$ cat config.mk
export PLATFORM = asap7
export DESIGN_NAME = addsub_arbiter
export DESIGN_NICKNAME = d
export VERILOG_FILES = /design/src/rtl/addsub_arbiter.sv
export SDC_FILE = /design/constraint.sdc
export NUM_CORES = 1
export LEC_CHECK = 0
export BUFFER_PORTS_ARGS = -buffer_cell BUFx2_ASAP7_75t_R
export CAP_MARGIN = 20
export CELL_PAD_IN_SITES_DETAIL_PLACEMENT = 1
export CELL_PAD_IN_SITES_GLOBAL_PLACEMENT = 1
export CORE_ASPECT_RATIO = 0.9
export CORE_MARGIN = 2
export CORE_UTILIZATION = 43
export CORNER = TC
export DETAILED_ROUTE_END_ITERATION = 6
export PLACE_DENSITY_LB_ADDON = 0.3
export RECOVER_POWER = 50
export SYNTH_ARGS = -nofsm -noshare
export SYNTH_HDL_FRONTEND = slang
export SYNTH_SLANG_ARGS = --single-unit
$ cat constraint.sdc
# times in ps, capacitances in fF
create_clock -name clk_i -period 300 [get_ports clk_i]
set_input_delay 45 -clock clk_i [delete_from_list [all_inputs] [get_ports clk_i]]
set_output_delay 45 -clock clk_i [all_outputs]
set_load 1 [all_outputs]
$ cat src/rtl/addsub_arbiter.sv
// rtl/addsub_arbiter.sv - round-robin arbiter sharing one add/sub datapath between two requesters
module addsub_arbiter #(
    parameter int WIDTH = 4
) (
    input  logic             clk_i,
    input  logic             rst_i,

    input  logic             req0_valid_i,
    output logic             req0_ready_o,
    input  logic [WIDTH-1:0] req0_a_i,
    input  logic [WIDTH-1:0] req0_b_i,
    input  logic             req0_m_i,

    input  logic             req1_valid_i,
    output logic             req1_ready_o,
    input  logic [WIDTH-1:0] req1_a_i,
    input  logic [WIDTH-1:0] req1_b_i,
    input  logic             req1_m_i,

    output logic             rsp0_valid_o,
    input  logic             rsp0_ready_i,
    output logic [WIDTH-1:0] rsp0_sum_o,
    output logic             rsp0_carry_o,
    output logic             rsp0_ovf_o,

    output logic             rsp1_valid_o,
    input  logic             rsp1_ready_i,
    output logic [WIDTH-1:0] rsp1_sum_o,
    output logic             rsp1_carry_o,
    output logic             rsp1_ovf_o,

    output logic [WIDTH-1:0] dp_a_o,
    output logic [WIDTH-1:0] dp_b_o,
    output logic             dp_m_o,
    input  logic [WIDTH-1:0] dp_sum_i,
    input  logic             dp_carry_i
);

    typedef enum logic [1:0] {
        IDLE  = 2'd0,
        ISSUE = 2'd1,
        RESP  = 2'd2
    } state_t;

    state_t                 state_q, state_d;
    logic                   prio_q, prio_d;
    logic                   gnt_q, gnt_d;
    logic [WIDTH-1:0]       reg_a_q, reg_a_d;
    logic [WIDTH-1:0]       reg_b_q, reg_b_d;
    logic                   reg_m_q, reg_m_d;
    logic [1:0]             rsp_valid_q, rsp_valid_d;
    logic [1:0][WIDTH-1:0]  rsp_sum_q, rsp_sum_d;
    logic [1:0]             rsp_carry_q, rsp_carry_d;
    logic [1:0]             rsp_ovf_q, rsp_ovf_d;

    logic                   grant;
    logic                   accept;
    logic                   ovf;
    logic                   rsp_ready_gnt;

    // A lone requester always wins; the pointer only breaks ties.
    always_comb begin
        grant = req1_valid_i;
        if (req0_valid_i && req1_valid_i) begin
            grant = prio_q;
        end
    end

    assign req0_ready_o  = (state_q == IDLE) & req0_valid_i & ~grant;
    assign req1_ready_o  = (state_q == IDLE) & req1_valid_i & grant;
    assign accept        = req0_ready_o | req1_ready_o;
    assign rsp_ready_gnt = gnt_q ? rsp1_ready_i : rsp0_ready_i;

    // Overflow: effective operand signs agree but the result sign differs from A.
    assign ovf = (reg_a_q[WIDTH-1] ~^ (reg_b_q[WIDTH-1] ^ reg_m_q))
               & (dp_sum_i[WIDTH-1] ^ reg_a_q[WIDTH-1]);

    always_comb begin
        state_d     = state_q;
        prio_d      = prio_q;
        gnt_d       = gnt_q;
        reg_a_d     = reg_a_q;
        reg_b_d     = reg_b_q;
        reg_m_d     = reg_m_q;
        rsp_valid_d = rsp_valid_q;
        rsp_sum_d   = rsp_sum_q;
        rsp_carry_d = rsp_carry_q;
        rsp_ovf_d   = rsp_ovf_q;

        case (state_q)
            IDLE: begin
                if (accept) begin
                    gnt_d   = grant;
                    reg_a_d = grant ? req1_a_i : req0_a_i;
                    reg_b_d = grant ? req1_b_i : req0_b_i;
                    reg_m_d = grant ? req1_m_i : req0_m_i;
                    state_d = ISSUE;
                end
            end
            ISSUE: begin
                rsp_sum_d[gnt_q]   = dp_sum_i;
                rsp_carry_d[gnt_q] = dp_carry_i;
                rsp_ovf_d[gnt_q]   = ovf;
                rsp_valid_d[gnt_q] = 1'b1;
                state_d            = RESP;
            end
            RESP: begin
                if (rsp_ready_gnt) begin
                    rsp_valid_d[gnt_q] = 1'b0;
                    prio_d             = ~gnt_q;
                    state_d            = IDLE;
                end
            end
            default: begin
                state_d = IDLE;
            end
        endcase
    end

    always_ff @(posedge clk_i or posedge rst_i) begin
        if (rst_i) begin
            state_q     <= IDLE;
            prio_q      <= 1'b0;
            gnt_q       <= 1'b0;
            reg_a_q     <= '0;
            reg_b_q     <= '0;
            reg_m_q     <= 1'b0;
            rsp_valid_q <= '0;
            rsp_sum_q   <= '0;
            rsp_carry_q <= '0;
            rsp_ovf_q   <= '0;
        end else begin
            state_q     <= state_d;
            prio_q      <= prio_d;
            gnt_q       <= gnt_d;
            reg_a_q     <= reg_a_d;
            reg_b_q     <= reg_b_d;
            reg_m_q     <= reg_m_d;
            rsp_valid_q <= rsp_valid_d;
            rsp_sum_q   <= rsp_sum_d;
            rsp_carry_q <= rsp_carry_d;
            rsp_ovf_q   <= rsp_ovf_d;
        end
    end

    assign dp_a_o       = reg_a_q;
    assign dp_b_o       = reg_b_q;
    assign dp_m_o       = reg_m_q;

    assign rsp0_valid_o = rsp_valid_q[0];
    assign rsp0_sum_o   = rsp_sum_q[0];
    assign rsp0_carry_o = rsp_carry_q[0];
    assign rsp0_ovf_o   = rsp_ovf_q[0];

    assign rsp1_valid_o = rsp_valid_q[1];
    assign rsp1_sum_o   = rsp_sum_q[1];
    assign rsp1_carry_o = rsp_carry_q[1];
    assign rsp1_ovf_o   = rsp_ovf_q[1];

endmodule

==> flow_summary.yaml, run 1 <==
synth:
  synth_sequential_area_ratio_pct: 45.1
  synthesis.yosys.warnings: 1
  yosysUniqueCellTypes: 25
  syn_avg_cell_area_sq_um: 0.138
  yosys_register_bits: 27
  post_synth_instance_area_sq_um: 22.7
  netlist_instances: 165
setup_path:
  path_cells: "NAND2x1 > AND3x1 > BUFx2"
  r2r-start: "gnt_q"
  critPathTopFamily: "flip-flops"
  cp-start-kind: "register"
  worstPathArrival_ps: 236
  endpoint_required_time_on_the_critical_path_ps: 255
  cpPeakStageDelay_ps: 83
  crit_slowest_cell: "DFFASRHQNx1_ASAP7_75t_R"
  timing.critical_path.buf_inv: 1
  criticalPathCategory: "reg2out"
  critical_path_peak_fanout: 6
  setup.worst_path.end_class: "primary output"
  critical_path_start: "prio_q"
pwr:
  cellPowerDensity_nw_per_um2: 20800
  swShare_pct: 39.8
  vdd_ir_drop_max_mv: 3.87
  comb_power_share_pct: 54.3
  power.static_leakage_uw: 0.0186
  seq_power_share_pct: 37.9
  clock_power_share_pct: 7.8
  cell_internal_pwr_uw: 364
  p_switching_uw: 240
final_layout:
  flow.area_growth_from_synthesis_pct: 28.1
  fin_nets: 276
  drive_above_1_share_pct: 37.8
  fillCellCount: 397
  antenna_cells_inserted: 0
  layout.cells.non_filler: 294
global_routing:
  first_global_vias: 1660
  grt.overflow.total: 0
  grt_max_degree: 28
  grt_use_total_pct: 5.05
  grt_first_pass_wirelength_um: 834
die:
  die_width_um: 11.7
  top_level_ports: 54
  fp.dieArea_sq_um: 127
  core_sq_um: 49.0
  fp-row-count: 24
  die-height_um: 10.9
  floorplan.initialDensity_pct: 46.3
sta:
  worst-slew-pin-transition_ps: 121
  achievable-frequency_mhz: 3550
  slew_viol_final: 0
  fin_worst_hold_slack_ps: 11.2
  post-route-period-util_pct: 93.8
  post_route_setup_tns_ps: 0
  fin_worst_skew_ps: 5.19
  hold_violations: 0
  timing.final.crit_period_ps: 281
  rsz0062_at_grt: "no"
  relSlewSlack_pct: 62.3
  setup_viol: 0
cts:
  cts.reportedPaths.clkPinSlew_ps: 49
  buffer_levels_on_the_longest_clock_path: 2
  cts.repair_timing.setup_buffer_count: 0
  cts_made_buffers: 3
  clock_latency_ps: 54
  clock_tree.htree_level_count: 1
  cts.sink_count: 27
  clock_tree_root_driver_cell: "BUFx2_ASAP7_75t_R"
  cts_hold_buffers: 0
  ctsResizeCount: 0
  cts_tree: "built"
placed_design:
  final_hpwl_from_detailed_placement_um: 437
  gpl.final_weighted_congestion: 0.523
  dp_cells: 290
  port_buffers: 53
route:
  route.detailed.vias_per_inst: 5.90
  initialDrtViolationCount: 53
  wl_per_cell_um: 1.79
  remaining_antenna_violation_count: 0
  detail_route.first_pass.iterations: 3
  vias: 1734
  route.detailed.drc: 0
  total_routed_wirelength_um: 525
worst_hold_path:
  min-delay-start: "rsp1_ready_i"
  hold_path_class: "in2reg"
run:
  maxCapViolations: 0
run_status:
  run_status: "complete, no violations"
## layer usage
layer / global-route usage, % / wire [um] / vias up
M1: - / - / 671
M2: 10.8 / 193 / 912
M3: 9.25 / 239 / 113
M4: 2.45 / 58 / 38
M5: 2.32 / 34 / 0
M6: 0 / 0 / 0
M7: 0 / 0 / -
## placed cells by master (no fill, tap or decap)
cell type / count
BUFx2_ASAP7_75t_R: 57
INVx1_ASAP7_75t_R: 38
DFFASRHQNx1_ASAP7_75t_R: 27
TIEHIx1_ASAP7_75t_R: 27
OA21x2_ASAP7_75t_R: 20
AO21x1_ASAP7_75t_R: 13
NAND2x1_ASAP7_75t_R: 13
AOI22x1_ASAP7_75t_R: 10
OR3x1_ASAP7_75t_R: 6
AND3x1_ASAP7_75t_R: 5
OR4x1_ASAP7_75t_R: 5
BUFx3_ASAP7_75t_R: 5
OAI21x1_ASAP7_75t_R: 3
OA31x2_ASAP7_75t_R: 3
NOR2x1_ASAP7_75t_R: 2
AOI21x1_ASAP7_75t_R: 2
AND2x2_ASAP7_75t_R: 2
AND2x4_ASAP7_75t_R: 1
INVx8_ASAP7_75t_R: 1
OR2x2_ASAP7_75t_R: 1
XNOR2x2_ASAP7_75t_R: 1
NOR3x1_ASAP7_75t_R: 1
OAI22x1_ASAP7_75t_R: 1
AO31x2_ASAP7_75t_R: 1
INVx4_ASAP7_75t_R: 1
## sequential cells by signal (all words and copies together) (netlist names)
name and flops:
state_q 2, dp_m_o 1, prio_q 1, gnt_q 1, rsp1_sum_o 4, rsp_valid_q 2, rsp0_sum_o 4, dp_b_o 4
rsp_carry_q 2, dp_a_o 4, rsp_ovf_q 2
## cell usage after synthesis
cell type,number,area [sq um]
AND2x2_ASAP7_75t_R,2,0.175
AND2x4_ASAP7_75t_R,1,0.146
AND3x1_ASAP7_75t_R,5,0.437
AO21x1_ASAP7_75t_R,13,1.14
AO31x2_ASAP7_75t_R,1,0.233
AOI21x1_ASAP7_75t_R,2,0.233
AOI22x1_ASAP7_75t_R,10,1.46
BUFx12f_ASAP7_75t_R,1,0.262
BUFx2_ASAP7_75t_R,6,0.437
BUFx6f_ASAP7_75t_R,1,0.146
DFFASRHQNx1_ASAP7_75t_R,27,10.2
INVx1_ASAP7_75t_R,38,1.66
INVx8_ASAP7_75t_R,1,0.146
NAND2x1_ASAP7_75t_R,13,1.14
NOR2x1_ASAP7_75t_R,2,0.175
NOR3x1_ASAP7_75t_R,1,0.160
OA21x2_ASAP7_75t_R,20,2.04
OA31x2_ASAP7_75t_R,3,0.656
OAI21x1_ASAP7_75t_R,3,0.350
OAI22x1_ASAP7_75t_R,1,0.146
OR2x2_ASAP7_75t_R,1,0.0875
OR3x1_ASAP7_75t_R,6,0.525
OR4x1_ASAP7_75t_R,5,0.510
TIEHIx1_ASAP7_75t_R,1,0.0437
XNOR2x2_ASAP7_75t_R,1,0.160
## stage by stage
step | cell area [sq um] | worst slack (ps) | power [uW] | utilization [%]
detailed placement | 28.8 | 68.7 | 569 | 58.8
global placement | 28.8 | 71.2 | 563 | 58.8
finish | 29.1 | 18.5 | 605 | 59.3
floorplan | 23.8 | 93.7 | 490 | -
CTS | 29.1 | 17.1 | 613 | 59.4
global route | 29.1 | 8.37 | 632 | 59.3
## power groups by stage
stage / Clock [uW] / Sequential (uW) / Combinational, uW
2_1_floorplan: 0 / 222 / 268
3_3_place_gp: 0 / 233 / 330
3_5_place_dp: 0 / 234 / 335
4_1_cts: 47.7 / 230 / 335
5_1_grt: 50.2 / 233 / 349
6_report: 47.0 / 229 / 328
## worst min-delay path, cell delays in order
cell	delay (ps)
BUFx2_ASAP7_75t_R	16
AO21x1_ASAP7_75t_R	19
AOI21x1_ASAP7_75t_R	9
## logic make-up after synthesis
family | share of synthesized area, %
compound gates | 27.6
buf+inv | 11.7
simple gates | 14.8
flops | 45.1
xor+xnor | 0.706
other cells | 0.193
## final timing paths
kind | endpoint | slack [ps] | cells after the start
worst max-delay path | req1_ready_o | 19 | 3
worst min-delay path | rsp_valid_q[1] | 11 | 3
worst max register to register | rsp_ovf_q[0] | 64 | 3
worst min register to register | dp_a_o[1] | 56 | 1
max in group asynchronous | prio_q | 245 | 3
min in group asynchronous | dp_a_o[1] | 26 | 3
## layout make-up
class                           instances  area, sq um  share of cell area [%]
Timing Repair Buffer                   59         4.37                    15.0
Tap cell                               48         1.40                    4.81
Multi-Input combinational cell         90         9.77                    33.6
Sequential cell                        27         10.2                    35.2
Tie cell                               27         1.18                    4.06
Clock inverter                          1       0.0875                   0.301
Clock buffer                            3        0.219                   0.752
Inverter                               39         1.81                    6.22
No activity file was read; power rests on OpenSTA's default activity.
==> run 2, diff against run 1 <==
--- a/config.mk
+++ b/config.mk
@@ -11,11 +11,10 @@
 export CELL_PAD_IN_SITES_GLOBAL_PLACEMENT = 1
 export CORE_ASPECT_RATIO = 0.9
 export CORE_MARGIN = 2
-export CORE_UTILIZATION = 43
+export CORE_UTILIZATION = 30
 export CORNER = TC
 export DETAILED_ROUTE_END_ITERATION = 6
 export PLACE_DENSITY_LB_ADDON = 0.3
-export RECOVER_POWER = 50
 export SYNTH_ARGS = -nofsm -noshare
 export SYNTH_HDL_FRONTEND = slang
 export SYNTH_SLANG_ARGS = --single-unit
==> flow_summary.yaml, run 2 (synthesis results as in run 1) <==
global_routing:
  first_global_vias: 1731
  grt_first_pass_wirelength_um: 855
  m2_global_route_usage_pct: 8.29
  grt.overflow.total: 0
  grt_max_degree: 28
  gr-usage-m3_pct: 7.99
  busiest_layer: "M2"
  grt_use_m4_pct: 1.50
  grt_use_total_pct: 4.05
route:
  detail_route.first_pass.iterations: 2
  remaining_antenna_violation_count: 0
  wl_per_cell_um: 1.78
  vias: 1715
  route.detailed.vias_per_inst: 5.66
  total_routed_wirelength_um: 540
  route.detailed.drc: 0
  initialDrtViolationCount: 53
setup_path:
  worstPathArrival_ps: 240
  cpPeakStageDelay_ps: 103
  crit_slowest_cell: "DFFASRHQNx1_ASAP7_75t_R"
  path_cells: "AND3x1 > INVx1 > AOI21x1 > BUFx2"
  criticalPathCategory: "reg2out"
  setup.worst_path.end_class: "primary output"
  critPathTopFamily: "flip-flops"
  timing.critical_path.buf_inv: 2
  endpoint_required_time_on_the_critical_path_ps: 255
  cp-start-kind: "register"
  critical_path_peak_fanout: 9
cts:
  cts_made_buffers: 3
  clock_tree.htree_level_count: 1
  clock_tree_root_driver_cell: "BUFx2_ASAP7_75t_R"
  cts_tree: "built"
  ctsResizeCount: 0
  cts.reportedPaths.clkPinSlew_ps: 46
  cts.sink_count: 27
  clock_latency_ps: 51
  buffer_levels_on_the_longest_clock_path: 2
  cts.repair_timing.setup_buffer_count: 0
  cts_hold_buffers: 0
sta:
  post-route-period-util_pct: 95.0
  worst-slew-pin-transition_ps: 90.8
  post_route_setup_tns_ps: 0
  finalWorstSetupSlack_ps: 15.1
  setup_viol: 0
  timing.final.crit_period_ps: 285
  relSlewSlack_pct: 71.6
  rsz0062_at_grt: "no"
  slew_viol_final: 0
  achievable-frequency_mhz: 3510
  hold_violations: 0
  fin_worst_skew_ps: 4.99
die:
  die_width_um: 13.2
  top_level_ports: 54
  fp.dieArea_sq_um: 161
  floorplan.initialDensity_pct: 32.0
  core_sq_um: 71.0
  die-height_um: 12.3
  fp-row-count: 29
placed_design:
  gpl.final_weighted_congestion: 0.541
  dp_slack_ps: 61.4
  final_hpwl_from_detailed_placement_um: 446
  postPlaceCellArea_sq_um: 29.0
  port_buffers: 53
worst_hold_path:
  hold_path_class: "in2async"
final_layout:
  mostFrequentLayoutCell: "BUFx2_ASAP7_75t_R"
  flow.area_growth_from_synthesis_pct: 29.0
  antenna_cells_inserted: 0
  fin_nets: 275
  layout.cell_area.non_filler_sq_um: 29.3
  most_frequent_cells_in_the_layout: "57 x BUFx2_ASAP7_75t_R, 38 x INVx1_ASAP7_75t_R, 27 x DFFASRHQNx1_ASAP7_75t_R, 27 x TIEHIx1_ASAP7_75t_R, 20 x OA21x2_ASAP7_75t_R"
  drive_above_1_share_pct: 37.6
run_status:
  run_status: "complete, no violations"
pwr:
  vdd_ir_drop_max_mv: 4.07
  power.static_leakage_uw: 0.0185
  cellPowerDensity_nw_per_um2: 20600
run:
  maxCapViolations: 0
-- run 2: cell types whose count changed in the layout (fill, tap and decap cells not counted), sizes merged --
| cell | delta |
|---|---|
| INV | -1 |
-- run 2: final cells by class --
cell class / count / area, sq um
Sequential cell: 27 / 10.2
Tie cell: 27 / 1.18
Inverter: 39 / 1.81
Fill cell: 478 / 41.8
Clock buffer: 4 / 0.292
Timing Repair Buffer: 58 / 4.30
Multi-Input combinational cell: 90 / 9.77
Tap cell: 58 / 1.69
-- run 2: worst register-to-register path: stages, from the launching register on --
cell	delay [ps]
DFFASRHQNx1_ASAP7_75t_R	103
AND2x4_ASAP7_75t_R	35
OAI21x1_ASAP7_75t_R	24
BUFx3_ASAP7_75t_R	42
AOI22x1_ASAP7_75t_R	22
-- run 2: path summary, 6_finish.rpt --
| kind | start | end | slack, ps | depth (start not counted) |
|---|---|---|---|---|
| max | state_q[1] | req0_ready_o | 15 | 4 |
| min | rst_i | dp_b_o[1] | 15 | 3 |
| max reg2reg | state_q[1] | dp_b_o[3] | 60 | 4 |
| min reg2reg | dp_b_o[1] | dp_b_o[1] | 56 | 1 |
| max in group asynchronous | rst_i | dp_a_o[2] | 255 | 3 |
| min in group clk_i | rsp1_ready_i | rsp_valid_q[1] | 15 | 3 |
-- run 2: through the flow --
step	utilization, %	total power [uW]	hold WS [ps]	cells
after floorplan	-	490	55.1	191
after global placement	40.8	564	57.2	299
after detailed placement	40.8	567	58.1	299
after CTS	41.2	610	14.1	303
after global routing	41.2	631	13.4	303
final	41.2	602	15.4	303
-- run 2: report_power, final --
group          switching, uW  internal, uW  total (uW)
Combinational            160           163         323
Clock                   31.8          13.7        45.5
Sequential              45.8           187         233
-- run 2: metal layers --
| metal | wire length (um) | part of all wire (%) |
|---|---|---|
| M5 | 49 | 9.1 |
| M4 | 39 | 7.2 |
| M3 | 251 | 46 |
| M2 | 200 | 37 |
| M6 | 0 | 0 |
| M7 | 0 | 0 |
==> run 3, diff against run 2 <==
--- a/config.mk
+++ b/config.mk
@@ -5,6 +5,7 @@
 export SDC_FILE = /design/constraint.sdc
 export NUM_CORES = 1
 export LEC_CHECK = 0
+export ABC_AREA = 1
 export BUFFER_PORTS_ARGS = -buffer_cell BUFx2_ASAP7_75t_R
 export CAP_MARGIN = 20
 export CELL_PAD_IN_SITES_DETAIL_PLACEMENT = 1
@@ -14,6 +15,7 @@
 export CORE_UTILIZATION = 30
 export CORNER = TC
 export DETAILED_ROUTE_END_ITERATION = 6
+export HOLD_SLACK_MARGIN = 6.0
 export PLACE_DENSITY_LB_ADDON = 0.3
 export SYNTH_ARGS = -nofsm -noshare
 export SYNTH_HDL_FRONTEND = slang
==> flow_summary.yaml, run 3 <==
sta:
  achievable-frequency_mhz: 3520
  worst-slew-pin-transition_ps: 103
  relSlewSlack_pct: 67.7
  post_route_setup_tns_ps: 0
  post-route-period-util_pct: 94.7
  slew_viol_final: 0
  setup_viol: 0
  timing.final.crit_period_ps: 284
  rsz0062_at_grt: "no"
  hold_violations: 0
  fin_worst_skew_ps: 4.77
setup_path:
  cp-start-kind: "register"
  endpoint_required_time_on_the_critical_path_ps: 255
  worstPathArrival_ps: 239
  criticalPathCategory: "reg2out"
  critical_path_peak_fanout: 20
  r2r-start: "state_q[1]"
  setup.worst_path.end_class: "primary output"
  critical_path_start: "prio_q"
  reg2reg_depth: 4
cts:
  cts.repair_timing.setup_buffer_count: 0
  cts_tree: "built"
  clock_tree_root_driver_cell: "BUFx2_ASAP7_75t_R"
  clock_tree.htree_level_count: 1
  cts.sink_count: 27
  clock_latency_ps: 51
  buffer_levels_on_the_longest_clock_path: 2
  cts_made_buffers: 3
  cts.reportedPaths.clkPinSlew_ps: 45
synth:
  yosys_register_bits: 27
  synth_largest_area_cell: "DFFASRHQNx1_ASAP7_75t_R"
  synth_ff_type: "DFFASRHQNx1_ASAP7_75t_R"
  post-synth-top-count-cell: "INVx1_ASAP7_75t_R"
  synth_sequential_area_ratio_pct: 47.2
  share_of_synthesized_registers_carrying_an_async_set_or_reset_pct: 100
  synth_commonest_cells: "38 x INVx1_ASAP7_75t_R, 27 x DFFASRHQNx1_ASAP7_75t_R, 22 x NAND2x1_ASAP7_75t_R, 22 x OAI21x1_ASAP7_75t_R"
  portion_of_synthesized_cell_area_occupied_by_the_leading_cell_type_pct: 47.2
  post_synth_main_area_contributors: "DFFASRHQNx1_ASAP7_75t_R 47%, OAI21x1_ASAP7_75t_R 12%, NAND2x1_ASAP7_75t_R 8.9%"
  synthesis.yosys.warnings: 1
  syn_avg_cell_area_sq_um: 0.134
  yosysUniqueCellTypes: 19
  post_synth_instance_area_sq_um: 21.7
  netlist_instances: 162
pwr:
  design_power_total_uw: 553
  cellPowerDensity_nw_per_um2: 19300
  power.static_leakage_uw: 0.0177
  vdd_ir_drop_max_mv: 3.37
final_layout:
  final_core_utilization_pct: 41.1
  fillCellCount: 506
  area.sequential_sq_um: 10.2
  most_frequent_cells_in_the_layout: "65 x BUFx2_ASAP7_75t_R, 38 x INVx1_ASAP7_75t_R, 27 x DFFASRHQNx1_ASAP7_75t_R, 27 x TIEHIx1_ASAP7_75t_R"
  multi_input_comb_area_sq_um: 8.57
  flow.area_growth_from_synthesis_pct: 32.2
  antenna_cells_inserted: 0
  fin_nets: 280
  layout.cell_area.non_filler_sq_um: 28.7
  mostFrequentLayoutCell: "BUFx2_ASAP7_75t_R"
  drive_above_1_share_pct: 30.8
route:
  route.detailed.vias_per_inst: 5.14
  detail_route.first_pass.iterations: 3
  initialDrtViolationCount: 30
  remaining_antenna_violation_count: 0
  route.detailed.drc: 0
  total_routed_wirelength_um: 482
  wl_per_cell_um: 1.56
  vias: 1583
die:
  fp-row-count: 29
  core_sq_um: 69.8
  die-height_um: 12.1
  die_width_um: 13.0
  floorplan.initialDensity_pct: 31.1
  top_level_ports: 54
  fp.dieArea_sq_um: 156
global_routing:
  grt_use_total_pct: 3.91
  grt_first_pass_wirelength_um: 782
  grt.overflow.total: 0
  first_global_vias: 1599
  grt_max_degree: 28
placed_design:
  final_hpwl_from_detailed_placement_um: 395
  gpl.final_weighted_congestion: 0.536
  port_buffers: 53
  postPlaceCellArea_sq_um: 27.8
worst_hold_path:
  timing.hold.worst_path_depth: 3
  hold_path_class: "in2reg"
  min-delay-start: "req0_b_i[3]"
run_status:
  run_status: "complete, no violations"
run:
  maxCapViolations: 0
[run 3: changes by cell type after synthesis, moves of 3 or more]
cell	before	now
BUFx6f_ASAP7_75t_R	1	4
OR4x1_ASAP7_75t_R	5	0
NOR2x1_ASAP7_75t_R	2	8
OA21x2_ASAP7_75t_R	20	0
AND3x1_ASAP7_75t_R	5	13
NAND2x1_ASAP7_75t_R	13	22
BUFx2_ASAP7_75t_R	6	0
INVx2_ASAP7_75t_R	0	3
OR3x1_ASAP7_75t_R	6	0
OA31x2_ASAP7_75t_R	3	0
AOI22x1_ASAP7_75t_R	10	0
OAI21x1_ASAP7_75t_R	3	22
[run 3: where the power goes]
group          total (uW)  internal [uW]  switching (uW)
sequential            211            179            31.8
clock                45.0           13.7            31.3
combinational         297            134             164
total                 553            326             227
[run 3: layout make-up]
class	instances	area share, %
flip-flops and latches	27	35.7
clock buffers	4	1.02
multi-input cells	86	29.9
tie cells	27	4.12
well taps	58	5.90
repair buffers	64	16.7
inverters	42	6.66
[run 3: timing repair]
action,in CTS,in global routing
setup endpoints to repair,0,1
endpoints found under the hold margin,6,2
hold buffers,6,2
resized for setup,0,1
[run 3: critical path, cell delays in order, from the launching register on]
cell and delay (ps):
DFFASRHQNx1_ASAP7_75t_R 75, AOI21x1_ASAP7_75t_R 22, BUFx4f_ASAP7_75t_R 40, AND2x2_ASAP7_75t_R 31
BUFx2_ASAP7_75t_R 19
[run 3: kinds of logic after synthesis]
kind of cell / share of synthesized area, %
compound gates: 18.7
xor+xnor: 1.48
buf+inv: 13.1
flops: 47.2
other cells: 0.202
simple gates: 19.4
[run 3: layer usage]
layer | wire (um) | track usage, %
M7 | 0 | 0
M6 | 0 | 0
M5 | 47 | 2.61
M4 | 34 | 1.39
M3 | 230 | 7.81
M2 | 169 | 7.35
[run 3: metrics by stage]
stage               std cells  hold slack [ps]  setup slack [ps]
finish                    308             7.95              15.8
global route              308             7.40              6.27
CTS                       306             6.02              3.79
detailed placement        296             57.0              69.3
global placement          296             56.6              70.5
floorplan                 188             52.7               106
[run 3: path summary, 6_finish.rpt]
path / end / slack, ps
setup / recovery: req1_ready_o / 16
hold / removal: dp_b_o[3] / 8
setup reg to reg: dp_b_o[3] / 73
hold reg to reg: rsp_valid_q[0] / 55
max in group asynchronous: rsp_ovf_q[0] / 252
min in group asynchronous: dp_a_o[1] / 13
